File: src/rtl/mem_port_arbiter_if.sv
// Port bundle for mem_port_arbiter: I-fetch side, D-access side and the shared RAM port.
// The slave modport is the arbiter's view; the master modport is the requesters/RAM view.
interface mem_port_arbiter_if #(
  parameter int ADDR_W = 64,
  parameter int DATA_W = 64
);
  localparam int MASK_W = DATA_W / 8;

  logic              i_req_valid;
  logic [ADDR_W-1:0] i_req_addr;
  logic              i_req_ready;
  logic              i_rsp_valid;
  logic [DATA_W-1:0] i_rsp_data;

  logic              d_req_valid;
  logic [ADDR_W-1:0] d_req_addr;
  logic              d_req_we;
  logic [DATA_W-1:0] d_req_wdata;
  logic [MASK_W-1:0] d_req_wmask;
  logic              d_req_ready;
  logic              d_rsp_valid;
  logic [DATA_W-1:0] d_rsp_data;

  logic              mem_req_valid;
  logic [ADDR_W-1:0] mem_req_addr;
  logic              mem_req_we;
  logic [DATA_W-1:0] mem_req_wdata;
  logic [MASK_W-1:0] mem_req_wmask;
  logic              mem_req_ready;
  logic              mem_rsp_valid;
  logic [DATA_W-1:0] mem_rsp_data;

  modport slave (
    input  i_req_valid, i_req_addr,
    output i_req_ready, i_rsp_valid, i_rsp_data,
    input  d_req_valid, d_req_addr, d_req_we, d_req_wdata, d_req_wmask,
    output d_req_ready, d_rsp_valid, d_rsp_data,
    output mem_req_valid, mem_req_addr, mem_req_we, mem_req_wdata, mem_req_wmask,
    input  mem_req_ready, mem_rsp_valid, mem_rsp_data
  );

  modport master (
    output i_req_valid, i_req_addr,
    input  i_req_ready, i_rsp_valid, i_rsp_data,
    output d_req_valid, d_req_addr, d_req_we, d_req_wdata, d_req_wmask,
    input  d_req_ready, d_rsp_valid, d_rsp_data,
    input  mem_req_valid, mem_req_addr, mem_req_we, mem_req_wdata, mem_req_wmask,
    output mem_req_ready, mem_rsp_valid, mem_rsp_data
  );
endinterface

File: src/rtl/mem_port_arbiter.sv
// Shares one RAM port between instruction fetch and data access, one transaction at a time, D priority.
// Define ARB_STARVE_GUARD_EN to force an I grant after STARVE_LIMIT consecutive lost arbitrations.
module mem_port_arbiter #(
  parameter int ADDR_W = 64,
  parameter int DATA_W = 64
`ifdef ARB_STARVE_GUARD_EN
  ,
  parameter int unsigned STARVE_LIMIT = 4
`endif
) (
  input logic               clk,
  input logic               rst,
  mem_port_arbiter_if.slave bus
);

  localparam int MASK_W = DATA_W / 8;

  typedef enum logic [1:0] {
    IDLE  = 2'd0,
    ISSUE = 2'd1,
    WAIT  = 2'd2
  } state_e;

  typedef enum logic {
    OWN_I = 1'b0,
    OWN_D = 1'b1
  } owner_e;

  state_e            state_q;
  owner_e            owner_q;
  logic [ADDR_W-1:0] addr_q;
  logic              we_q;
  logic [DATA_W-1:0] wdata_q;
  logic [MASK_W-1:0] wmask_q;
  logic              memReqValid_q;
  logic              iRspValid_q;
  logic [DATA_W-1:0] iRspData_q;
  logic              dRspValid_q;
  logic [DATA_W-1:0] dRspData_q;

  logic idle;
  logic forceI;
  logic grantD;
  logic grantI;

  // Readies are combinational in IDLE and held low while reset is asserted.
  assign idle = rst && (state_q == IDLE);

`ifdef ARB_STARVE_GUARD_EN
  logic [3:0] starveCnt_q;
  assign forceI = (starveCnt_q == 4'(STARVE_LIMIT)) && bus.i_req_valid;
`else
  assign forceI = 1'b0;
`endif

  assign grantD = idle && bus.d_req_valid && !forceI;
  assign grantI = idle && bus.i_req_valid && (!bus.d_req_valid || forceI);

  assign bus.d_req_ready   = grantD;
  assign bus.i_req_ready   = grantI;
  assign bus.mem_req_valid = memReqValid_q;
  assign bus.mem_req_addr  = addr_q;
  assign bus.mem_req_we    = we_q;
  assign bus.mem_req_wdata = wdata_q;
  assign bus.mem_req_wmask = wmask_q;
  assign bus.i_rsp_valid   = iRspValid_q;
  assign bus.i_rsp_data    = iRspData_q;
  assign bus.d_rsp_valid   = dRspValid_q;
  assign bus.d_rsp_data    = dRspData_q;

  always_ff @(posedge clk or negedge rst) begin
    if (!rst) begin
      state_q       <= IDLE;
      owner_q       <= OWN_I;
      addr_q        <= '0;
      we_q          <= 1'b0;
      wdata_q       <= '0;
      wmask_q       <= '0;
      memReqValid_q <= 1'b0;
      iRspValid_q   <= 1'b0;
      iRspData_q    <= '0;
      dRspValid_q   <= 1'b0;
      dRspData_q    <= '0;
`ifdef ARB_STARVE_GUARD_EN
      starveCnt_q   <= '0;
`endif
    end else begin
      iRspValid_q <= 1'b0;
      dRspValid_q <= 1'b0;
      case (state_q)
        IDLE: begin
          if (grantD) begin
            owner_q       <= OWN_D;
            addr_q        <= bus.d_req_addr;
            we_q          <= bus.d_req_we;
            wdata_q       <= bus.d_req_wdata;
            wmask_q       <= bus.d_req_wmask;
            memReqValid_q <= 1'b1;
            state_q       <= ISSUE;
          end else if (grantI) begin
            owner_q       <= OWN_I;
            addr_q        <= bus.i_req_addr;
            we_q          <= 1'b0;
            wdata_q       <= '0;
            wmask_q       <= '0;
            memReqValid_q <= 1'b1;
            state_q       <= ISSUE;
          end
`ifdef ARB_STARVE_GUARD_EN
          if (grantD && bus.i_req_valid) begin
            starveCnt_q <= starveCnt_q + 4'd1;
          end else if (grantI) begin
            starveCnt_q <= '0;
          end
`endif
        end
        ISSUE: begin
          if (bus.mem_req_ready) begin
            memReqValid_q <= 1'b0;
            state_q       <= WAIT;
          end
        end
        WAIT: begin
          if (bus.mem_rsp_valid) begin
            if (owner_q == OWN_D) begin
              dRspValid_q <= 1'b1;
              dRspData_q  <= we_q ? '0 : bus.mem_rsp_data;
            end else begin
              iRspValid_q <= 1'b1;
              iRspData_q  <= bus.mem_rsp_data;
            end
            state_q <= IDLE;
          end
        end
        default: begin
          memReqValid_q <= 1'b0;
          state_q       <= IDLE;
        end
      endcase
    end
  end

endmodule

File: src/flat_wrapper.sv
// flat-port wrapper written by rule: the top's interface ports become plain ports
module mem_port_arbiter_flat 
#(
  parameter int ADDR_W = 64,
  parameter int DATA_W = 64

)
  (clk, rst, bus_i_req_valid, bus_i_req_addr, bus_i_req_ready, bus_i_rsp_valid, bus_i_rsp_data, bus_d_req_valid, bus_d_req_addr, bus_d_req_we, bus_d_req_wdata, bus_d_req_wmask, bus_d_req_ready, bus_d_rsp_valid, bus_d_rsp_data, bus_mem_req_valid, bus_mem_req_addr, bus_mem_req_we, bus_mem_req_wdata, bus_mem_req_wmask, bus_mem_req_ready, bus_mem_rsp_valid, bus_mem_rsp_data);
  mem_port_arbiter_if #(.ADDR_W(ADDR_W), .DATA_W(DATA_W)) bus_i ();
  input logic clk;
  input logic rst;
  input wire logic [$bits(bus_i.i_req_valid)-1:0] bus_i_req_valid;
  input wire logic [$bits(bus_i.i_req_addr)-1:0] bus_i_req_addr;
  output wire logic [$bits(bus_i.i_req_ready)-1:0] bus_i_req_ready;
  output wire logic [$bits(bus_i.i_rsp_valid)-1:0] bus_i_rsp_valid;
  output wire logic [$bits(bus_i.i_rsp_data)-1:0] bus_i_rsp_data;
  input wire logic [$bits(bus_i.d_req_valid)-1:0] bus_d_req_valid;
  input wire logic [$bits(bus_i.d_req_addr)-1:0] bus_d_req_addr;
  input wire logic [$bits(bus_i.d_req_we)-1:0] bus_d_req_we;
  input wire logic [$bits(bus_i.d_req_wdata)-1:0] bus_d_req_wdata;
  input wire logic [$bits(bus_i.d_req_wmask)-1:0] bus_d_req_wmask;
  output wire logic [$bits(bus_i.d_req_ready)-1:0] bus_d_req_ready;
  output wire logic [$bits(bus_i.d_rsp_valid)-1:0] bus_d_rsp_valid;
  output wire logic [$bits(bus_i.d_rsp_data)-1:0] bus_d_rsp_data;
  output wire logic [$bits(bus_i.mem_req_valid)-1:0] bus_mem_req_valid;
  output wire logic [$bits(bus_i.mem_req_addr)-1:0] bus_mem_req_addr;
  output wire logic [$bits(bus_i.mem_req_we)-1:0] bus_mem_req_we;
  output wire logic [$bits(bus_i.mem_req_wdata)-1:0] bus_mem_req_wdata;
  output wire logic [$bits(bus_i.mem_req_wmask)-1:0] bus_mem_req_wmask;
  input wire logic [$bits(bus_i.mem_req_ready)-1:0] bus_mem_req_ready;
  input wire logic [$bits(bus_i.mem_rsp_valid)-1:0] bus_mem_rsp_valid;
  input wire logic [$bits(bus_i.mem_rsp_data)-1:0] bus_mem_rsp_data;
  assign bus_i.i_req_valid = bus_i_req_valid;
  assign bus_i.i_req_addr = bus_i_req_addr;
  assign bus_i_req_ready = bus_i.i_req_ready;
  assign bus_i_rsp_valid = bus_i.i_rsp_valid;
  assign bus_i_rsp_data = bus_i.i_rsp_data;
  assign bus_i.d_req_valid = bus_d_req_valid;
  assign bus_i.d_req_addr = bus_d_req_addr;
  assign bus_i.d_req_we = bus_d_req_we;
  assign bus_i.d_req_wdata = bus_d_req_wdata;
  assign bus_i.d_req_wmask = bus_d_req_wmask;
  assign bus_d_req_ready = bus_i.d_req_ready;
  assign bus_d_rsp_valid = bus_i.d_rsp_valid;
  assign bus_d_rsp_data = bus_i.d_rsp_data;
  assign bus_mem_req_valid = bus_i.mem_req_valid;
  assign bus_mem_req_addr = bus_i.mem_req_addr;
  assign bus_mem_req_we = bus_i.mem_req_we;
  assign bus_mem_req_wdata = bus_i.mem_req_wdata;
  assign bus_mem_req_wmask = bus_i.mem_req_wmask;
  assign bus_i.mem_req_ready = bus_mem_req_ready;
  assign bus_i.mem_rsp_valid = bus_mem_rsp_valid;
  assign bus_i.mem_rsp_data = bus_mem_rsp_data;
  mem_port_arbiter #(.ADDR_W(ADDR_W), .DATA_W(DATA_W)) u_core (.clk(clk), .rst(rst), .bus(bus_i));
endmodule
File: config.mk
export PLATFORM = asap7
export DESIGN_NAME = mem_port_arbiter_flat
export DESIGN_NICKNAME = d
export VERILOG_FILES = /design/src/rtl/mem_port_arbiter_if.sv /design/src/rtl/mem_port_arbiter.sv /design/src/flat_wrapper.sv
export SDC_FILE = /design/constraint.sdc
export NUM_CORES = 1
export LEC_CHECK = 0
export BUFFER_PORTS_ARGS = -buffer_cell BUFx4_ASAP7_75t_R
export CAP_MARGIN = 15
export CORE_MARGIN = 3
export CORE_UTILIZATION = 51
export CORNER = TC
export CTS_CLUSTER_DIAMETER = 5
export DETAILED_ROUTE_END_ITERATION = 8
export PLACE_DENSITY = 0.83
export SKIP_CTS_REPAIR_TIMING = 1
export SLEW_MARGIN = 20
export SYNTH_ARGS = -nofsm -noshare
export SYNTH_HDL_FRONTEND = slang
export SYNTH_SLANG_ARGS = --single-unit
File: constraint.sdc
# times in ps, capacitances in fF
create_clock -name clk -period 270 [get_ports clk]
set_input_delay 67.5 -clock clk [delete_from_list [all_inputs] [get_ports clk]]
set_output_delay 67.5 -clock clk [all_outputs]
set_load 0.5 [all_outputs]
==> reports/metrics.cfg, run 1 <==
[outcome]
status=finished, violations left
violations=negative setup slack

[synthesis]
yosysUniqueCellTypes=20
synth_top_area_frac=0.580
syn_area_per_cell_um2=0.156
netlist_area_um2=177
synth_largest_area_cell=DFFASRHQNx1
synthCells=1139
yosysWarningCount=1
synth_area_leaders=DFFASRHQNx1, INVx1, OA222x2
ys_seq_elements=271
seq_area_frac_synth=0.580

[drt]
final_antenna_net_count=0
wl_um=7920
drt_iter0_drc=689
via_per_inst=7.59
drc=0
first_pass_iters=4
vias=17905
wl_per_cell_um=3.36

[hold_path]
hold_class=in -> async

[timing]
whs_ps=15.8
slew_viol_final=0
timing.fmax_ghz=3.05
layout_setup_ws_ps=-58.1
post-route-period-util=1.22
worst_pin_slew_ps=303
fin_worst_skew_ps=6.63
rsz0062_at_grt=yes
hold_viol=0
setup_viol=37
period_needed_ps=328
slew_headroom=0.0543

[grt]
grt-busiest-layer=M2
grt_max_degree=130
grt_use_total=0.127
use_m4=0.141
grt_pass1_vias=14060
m3_usage=0.188
grt_use_m2=0.218
grt_pass1_wl_um=9350
grt_overflow=0

[clock_network]
cts.sinks=271
clock_path_buffers=3
root_buffer=BUFx4
clk_latency_ps=99
cts_tree=built
h-tree-depth=2
clk_pin_slew_ps=16
cts_buffers=39

[placement]
place_congestion=0.595
placed_cell_area_um2=243
place_ws_ps=-1.58
dp_hpwl_um=5210
dpl.cell_count=2000
port_buffers=540

[pwr]
pwr-share-comb=0.518
power_uw=6860
switching_power_uw=2250
power.internal_uw=4610
powerDensity_nw_per_um2=24400
seqPwrFrac=0.328
swShare=0.327
leakagePower_uw=0.217
clkPwrFrac=0.154
ir_drop_mv=7.15

[setup_path]
path_class=reg -> out
arrival_ps=261
start_kind=flip-flop
worst-path-max-fanout=4
crit_required_ps=203
crit_path_end_kind=output port

[final_layout]
insertedDiodeCount=0
layout.nets=2472
layout_common_cells=BUFx4, DFFASRHQNx1, TIEHIx1
final_cells=2359
multi_input_area_um2=53.5
synthToLayoutAreaGrowth_pct=58.5
seq_area_um2=103
fillers=1274
drive_above_1_share=0.522
layout_commonest_cell=BUFx4
fin_area_um2=281

[job]
drv_cap=0

[floorplan]
die_h_um=24.6
coreArea_um2=341
die_x_um=24.6
rows=68
start_util=0.520
die_area_um2=607
ios=541

registers in the layout, summed over array words and instances (netlist names):
signal / count
u_core.bus.mem_req_addr: 64
u_core.bus.d_rsp_data: 64
u_core.state_q: 2
u_core.bus.i_rsp_data: 64
u_core.bus.i_rsp_valid: 1
u_core.owner_q: 1
u_core.bus.mem_req_we: 1
u_core.bus.mem_req_wmask: 8
u_core.bus.mem_req_valid: 1
u_core.bus.d_rsp_valid: 1
u_core.bus.mem_req_wdata: 64
through the flow:
stage	TNS, ps	utilization
floorplan	0	-
global placement	0	0.713
detailed placement	-22.0	0.713
CTS	-169	0.739
global route	-838	0.824
finish	-272	0.824
logic make-up (layout without fill, tap and decap cells):
family / count (synthesis) / in the layout / synth area share
buffers and inverters: 393 / 1207 / 0.120
flip-flops: 271 / 271 / 0.580
other: 1 / 271 / 0.000247
AO/OA/AOI/OAI: 271 / 271 / 0.184
AND/OR/NAND/NOR: 203 / 203 / 0.116
worst paths after layout:
| path | slack, ps | from | endpoint | depth (start not counted) |
|---|---|---|---|---|
| min in group clk | 16 | bus_d_req_wmask[6] | u_core.bus.mem_req_wmask[6]$_DFFE_PN0P_ | 3 |
| worst max register to register | -9 | u_core.state_q[1]$_DFFE_PN0P_ | u_core.bus.mem_req_addr[34]$_DFFE_PN0P_ | 5 |
| max in group asynchronous | 22 | rst | u_core.bus.mem_req_addr[1]$_DFFE_PN0P_ | 5 |
| worst max-delay path | -58 | u_core.state_q[1]$_DFFE_PN0P_ | bus_i_req_ready | 4 |
| worst min-delay path | 16 | rst | u_core.bus.mem_req_addr[28]$_DFFE_PN0P_ | 3 |
| worst min register to register | 71 | u_core.bus.i_rsp_data[40]$_DFFE_PN0P_ | u_core.bus.i_rsp_data[40]$_DFFE_PN0P_ | 2 |
power by group through the flow:
stage	Clock, µW	Sequential [µW]	Combinational [µW]
floorplan	0	2210	1530
global placement	0	2220	2930
detailed placement	0	2240	2960
CTS	1040	2210	2970
global route	1090	2270	3690
finish	1050	2250	3560
cell type report:
cell class	count	area share
Inverter	277	0.0448
Sequential cell	271	0.366
Clock buffer	54	0.0295
Clock inverter	9	0.00265
Tap cell	136	0.0141
Tie cell	271	0.0422
Multi-Input combinational cell	474	0.191
Timing Repair Buffer	867	0.310
cells in the mapped netlist:
cell,number
BUFx6f,8
AND4x1,1
INVx1,277
AND5x1,64
BUFx2,100
AND2x2,64
OR4x1,64
DFFASRHQNx1,271
BUFx3,8
AND3x1,1
OR3x1,3
AO21x1,64
AO32x1,73
TIEHIx1,1
AOI21x1,2
NAND3x1,1
OAI21x1,3
OA21x2,65
NAND2x1,5
OA222x2,64
metal layers:
metal	up-vias	wire length, µm	share of wire
M2	9290	1980	0.25
M6	0	13	0.0016
M4	435	1850	0.23
M3	2329	3310	0.42
M5	20	758	0.096
M7	-	0	0
M1	5831	-	-
critical path, cell delays in order (launching register included):
cell,delay [ps]
DFFASRHQNx1,69
AND3x4,43
NAND3x2,20
INVx2,11
BUFx6f,18
(Power assumes the default switching activity.)
==> inputs of run 2 (changes only) <==
--- a/config.mk
+++ b/config.mk
@@ -7,12 +7,14 @@
 export LEC_CHECK = 0
 export BUFFER_PORTS_ARGS = -buffer_cell BUFx4_ASAP7_75t_R
 export CAP_MARGIN = 15
+export CELL_PAD_IN_SITES_DETAIL_PLACEMENT = 2
+export CELL_PAD_IN_SITES_GLOBAL_PLACEMENT = 2
 export CORE_MARGIN = 3
-export CORE_UTILIZATION = 51
+export CORE_UTILIZATION = 32
 export CORNER = TC
 export CTS_CLUSTER_DIAMETER = 5
 export DETAILED_ROUTE_END_ITERATION = 8
-export PLACE_DENSITY = 0.83
+export PLACE_DENSITY_LB_ADDON = 0.1
 export SKIP_CTS_REPAIR_TIMING = 1
 export SLEW_MARGIN = 20
 export SYNTH_ARGS = -nofsm -noshare
==> run 2 against run 1 <==
- the run still ends with negative setup slack unresolved
- register-to-register slack got worse by 25 ps
- fmax fell by 1.7%
- die area is 44% higher
- setup slack worse by 5.7 ps
- count of clock-buffer cells in the layout up 18
- power rose by 18%
- worst hold slack got worse by 12 ps
- critical path type unchanged
- routed wire length is 11% higher
- largest power group unchanged
- cell count is 2.7% higher
==> reports/metrics.cfg, run 2 (synthesis gave the netlist of run 1 again) <==
[final_layout]
layout.nets=2483  ; was 2472
insertedDiodeCount=0  ; unchanged
synthToLayoutAreaGrowth_pct=67.1  ; was 58.5%
drive_above_1_share=0.531  ; was 0.522
multi_input_area_um2=53.6  ; was 53.5 µm²
seq_area_um2=103  ; unchanged
layout_commonest_cell=BUFx4  ; unchanged
layout_common_cells=BUFx4, DFFASRHQNx1, TIEHIx1  ; unchanged
fin_area_um2=296  ; was 281 µm²
fillers=3561  ; was 1274

[floorplan]
rows=86  ; was 68
coreArea_um2=545  ; was 341 µm²
die_h_um=29.5  ; was 24.6 µm
ios=541  ; unchanged
start_util=0.325  ; was 0.520
die_area_um2=872  ; was 607 µm²
die_x_um=29.5  ; was 24.6 µm

[timing]
layout_setup_ws_ps=-63.8  ; was -58.1 ps
fin_worst_skew_ps=14.1  ; was 6.63 ps
post-route-period-util=1.24  ; was 1.22
hold_viol=0  ; unchanged
slew_headroom=0.151  ; was 0.0543
period_needed_ps=334  ; was 328 ps
setup-tns-final_ps=-1283  ; was -272 ps
worst_pin_slew_ps=272  ; was 303 ps
setup_viol=88  ; was 37
rsz0062_at_grt=yes  ; unchanged
timing.fmax_ghz=3.00  ; was 3.05 GHz
slew_viol_final=0  ; unchanged

[placement]
dp_hpwl_um=5660  ; was 5210 µm
placed_cell_area_um2=245  ; was 243 µm²
place_congestion=0.583  ; was 0.595
port_buffers=540  ; unchanged

[outcome]
violations=negative setup slack  ; unchanged
status=finished, violations left  ; unchanged

[clock_network]
h-tree-depth=2  ; unchanged
clk_latency_ps=103  ; was 99 ps
cts.sinks=271  ; unchanged
cts_tree=built  ; unchanged
clk_pin_slew_ps=11  ; was 16 ps
cts_buffers=52  ; was 39
clock_path_buffers=3  ; unchanged
root_buffer=BUFx8  ; was BUFx4

[setup_path]
arrival_ps=266  ; was 261 ps
start_kind=flip-flop  ; unchanged
path_class=reg -> out  ; unchanged
crit_required_ps=203  ; about the same
worst-path-max-fanout=4  ; unchanged
rrSetupSlack_ps=-34  ; was -9 ps
crit_path_end_kind=output port  ; unchanged

[drt]
wl_um=8780  ; was 7920 µm
wl_per_cell_um=3.62  ; was 3.36 µm
final_antenna_net_count=0  ; unchanged
drt_iter0_drc=481  ; was 689
drc=0  ; unchanged
first_pass_iters=4  ; unchanged
via_per_inst=7.18  ; was 7.59
vias=17396  ; was 17905

[pwr]
ir_drop_mv=8.61  ; was 7.15 mV
powerDensity_nw_per_um2=27300  ; was 24400 nW/µm²
leakagePower_uw=0.243  ; was 0.217 µW

[grt]
grt_use_total=0.100  ; was 0.127
grt_pass1_wl_um=10400  ; was 9350 µm
grt_overflow=0  ; unchanged
grt_pass1_vias=15091  ; was 14060
grt_max_degree=162  ; was 130

[job]
drv_cap=0  ; unchanged

[hold_path]
hold_class=in -> reg  ; was in -> async

==> run 2: changes by cell type in the layout (fill, tap and decap cells not counted), sizes merged <==
cell	delta
INV	+11
CKINVDC	+1
BUF	+16
==> run 2: report_power, final <==
group	leakage, µW	total, µW	internal [µW]	switching (µW)
logic	0.163	3580	2020	1560
clock network	0.0322	2230	1520	718
registers	0.0472	2260	2030	226
total	0.243	8070	5570	2500
==> run 2: area by class of cell <==
class | count | share of cell area
Multi-Input combinational cell | 474 | 0.181
Clock inverter | 21 | 0.00758
Timing Repair Buffer | 865 | 0.300
Clock buffer | 72 | 0.0648
Tie cell | 271 | 0.0400
Inverter | 277 | 0.0428
Sequential cell | 271 | 0.347
Tap cell | 172 | 0.0169
==> run 2: routing by layer <==
metal | GRT usage | routed length (µm) | vias to the layer above
M1 | - | - | 5870
M2 | 0.179 | 2750 | 9700
M3 | 0.156 | 3720 | 1449
M4 | 0.0894 | 1380 | 375
M5 | 0.0832 | 922 | 2
M6 | 0 | 2 | 0
M7 | 0 | 0 | -
==> run 2: critical path, stage by stage (launching register included) <==
cell and delay (ps):
DFFASRHQNx1 67, AND3x4 43, NAND2x2 22, INVx2 12, BUFx6f 18
==> run 2: final timing paths <==
path	to	startpoint	cells past startpoint
hold reg to reg	u_core.bus.mem_req_wdata[38]$_DFFE_PN0P_	u_core.bus.mem_req_wdata[38]$_DFFE_PN0P_	2
setup reg to reg	u_core.bus.i_rsp_data[9]$_DFFE_PN0P_	u_core.owner_q$_DFFE_PN0P_	3
min in group asynchronous	u_core.bus.i_rsp_data[58]$_DFFE_PN0P_	rst	4
setup / recovery	bus_d_req_ready	u_core.state_q[0]$_DFFE_PN0P_	4
hold / removal	u_core.bus.mem_req_addr[45]$_DFFE_PN0P_	bus_i_req_addr[45]	2
max in group asynchronous	u_core.bus.mem_req_addr[46]$_DFFE_PN0P_	rst	6
==> run 2: stage by stage <==
step / hold WS [ps] / setup WS, ps / total power, µW / util / instances
after floorplan: 46.3 / 22.1 / 3740 / - / 1409
after CTS: -6.68 / -85.7 / 7510 / 0.488 / 2132
after global routing: 0.285 / -75.8 / 8360 / 0.543 / 2423
final: 3.81 / -63.8 / 8070 / 0.543 / 2423
after global placement: 59.2 / -3.24 / 5230 / 0.449 / 2039
after detailed placement: 59.0 / -6.19 / 5260 / 0.449 / 2039
==> inputs of run 3 (changes only) <==
--- a/config.mk
+++ b/config.mk
@@ -9,6 +9,7 @@
 export CAP_MARGIN = 15
 export CELL_PAD_IN_SITES_DETAIL_PLACEMENT = 2
 export CELL_PAD_IN_SITES_GLOBAL_PLACEMENT = 2
+export CORE_ASPECT_RATIO = 0.75
 export CORE_MARGIN = 3
 export CORE_UTILIZATION = 32
 export CORNER = TC
==> run 3 against run 2 <==
- the run still ends with negative setup slack unresolved
- largest power group unchanged
- routed wire length shrank 7.2%
- combinational power shrank 11%
- die area increased by 0.33%
- fmax rose by 2.2%
- setup slack improved by 7.2 ps
- sequential share of layout area rose by 2.2 points
- final area down 6.0%
==> reports/metrics.cfg, run 3 (synthesis gave the netlist of run 1 again) <==
[grt]
grt_pass1_vias=15077  ; was 15091
grt_max_degree=130  ; was 162
grt_use_total=0.101  ; was 0.100
grt_pass1_wl_um=10600  ; was 10400 µm
grt_overflow=0  ; unchanged

[timing]
layout_setup_ws_ps=-56.6  ; was -63.8 ps
post-route-period-util=1.21  ; was 1.24
rsz0062_at_grt=yes  ; unchanged
worst_pin_slew_ps=237  ; was 272 ps
setup-tns-final_ps=-641  ; was -1283 ps
hold_viol=0  ; unchanged
slew_headroom=0.259  ; was 0.151
setup_viol=54  ; was 88
period_needed_ps=327  ; was 334 ps
slew_viol_final=0  ; unchanged
fin_worst_skew_ps=9.38  ; was 14.1 ps
whs_ps=4.71  ; was 3.81 ps
timing.fmax_ghz=3.06  ; was 3.00 GHz

[clock_network]
clk_pin_slew_ps=12  ; was 11 ps
clk_latency_ps=95  ; was 103 ps
cts_tree=built  ; unchanged
cts_buffers=44  ; was 52
cts.sinks=271  ; unchanged
h-tree-depth=2  ; unchanged
root_buffer=BUFx8  ; unchanged
clock_path_buffers=3  ; unchanged

[final_layout]
fillers=3477  ; was 3561
insertedDiodeCount=0  ; unchanged
seq_area_um2=103  ; unchanged
synthToLayoutAreaGrowth_pct=57.1  ; was 67.1%
multi_input_area_um2=53.6  ; about the same
final_core_util=0.514  ; was 0.543
layout_common_cells=BUFx4, DFFASRHQNx1, TIEHIx1  ; unchanged
drive_above_1_share=0.482  ; was 0.531
layout.nets=2327  ; was 2483
layout_commonest_cell=BUFx4  ; unchanged
final_cells=2278  ; was 2423

[floorplan]
die_h_um=26.4  ; was 29.5 µm
ios=541  ; unchanged
coreArea_um2=542  ; was 545 µm²
die_x_um=33.2  ; was 29.5 µm
die_area_um2=875  ; was 872 µm²
start_util=0.327  ; was 0.325
rows=74  ; was 86

[placement]
dp_hpwl_um=5770  ; was 5660 µm
place_congestion=0.559  ; was 0.583
port_buffers=540  ; unchanged
dpl.cell_count=2052  ; was 2039

[setup_path]
path_class=reg -> out  ; unchanged
crit_required_ps=203  ; about the same
worst-path-max-fanout=4  ; unchanged
cp-startpoint=u_core.state_q[0]$_DFFE_PN0P_  ; unchanged
start_kind=flip-flop  ; unchanged
crit_path_end_kind=output port  ; unchanged
arrival_ps=259  ; was 266 ps
r2r_start=u_core.state_q[0]$_DFFE_PN0P_  ; was u_core.owner_q$_DFFE_PN0P_

[drt]
first_pass_iters=4  ; unchanged
wl_per_cell_um=3.58  ; was 3.62 µm
drc=0  ; unchanged
via_per_inst=7.12  ; was 7.18
wl_um=8150  ; was 8780 µm
drt_iter0_drc=370  ; was 481
vias=16223  ; was 17396
final_antenna_net_count=0  ; unchanged

[hold_path]
hold_class=in -> reg  ; unchanged
hold_start=bus_d_req_wdata[28]  ; was bus_i_req_addr[45]

[pwr]
ir_drop_mv=8.74  ; was 8.61 mV
leakagePower_uw=0.220  ; was 0.243 µW
powerDensity_nw_per_um2=26700  ; was 27300 nW/µm²

[job]
drv_cap=0  ; unchanged

[outcome]
status=finished, violations left  ; unchanged
violations=negative setup slack  ; unchanged

## run 3: per-stage QoR
step / setup WS (ps) / power, µW / area (µm²)
after global placement: -8.17 / 5220 / 245
after detailed placement: -11.2 / 5260 / 245
final: -56.6 / 7440 / 278
after CTS: -84.2 / 7280 / 264
after floorplan: 22.1 / 3740 / 189
after global routing: -66.7 / 7720 / 278
## run 3: final timing paths
check	end	slack, ps	depth (start not counted)
min in group asynchronous	u_core.bus.i_rsp_valid$_DFF_PN0_	12	3
max in group asynchronous	u_core.bus.mem_req_addr[6]$_DFFE_PN0P_	124	4
max reg2reg	u_core.bus.mem_req_addr[32]$_DFFE_PN0P_	-22	5
max	bus_i_req_ready	-57	4
min	u_core.bus.mem_req_wdata[28]$_DFFE_PN0P_	5	2
min reg2reg	u_core.bus.mem_req_wdata[29]$_DFFE_PN0P_	68	2
## run 3: worst max-delay path, stage by stage (launching register included)
cell,delay (ps)
DFFASRHQNx1,66
AND3x4,42
NAND3x2,21
INVx2,13
BUFx6f,18
## run 3: routing by layer
metal | GRT usage | vias up | wire length (µm) | part of all wire
M1 | - | 5555 | - | -
M2 | 0.177 | 9041 | 2570 | 0.32
M3 | 0.158 | 1186 | 3220 | 0.40
M4 | 0.0771 | 439 | 1170 | 0.14
M5 | 0.0988 | 2 | 1170 | 0.14
M6 | 0 | 0 | 0 | 0
M7 | 0 | - | 0 | 0
## run 3: cell type report
type                       instances  area share
sequential                       271       0.369
clock buffer                      65      0.0613
inverter                         277      0.0443
multi-input combinational        474       0.193
tie                              271      0.0426
timing repair buffer             717       0.263
clock inverter                    17     0.00749
tap                              186      0.0195
## run 3: power by group
part / internal [µW] / total (µW) / leakage (µW) / switching [µW]
Combinational: 1800 / 3200 / 0.144 / 1400
Clock: 1350 / 2010 / 0.0285 / 663
Sequential: 2030 / 2220 / 0.0472 / 189
Total: 5180 / 7440 / 0.220 / 2250
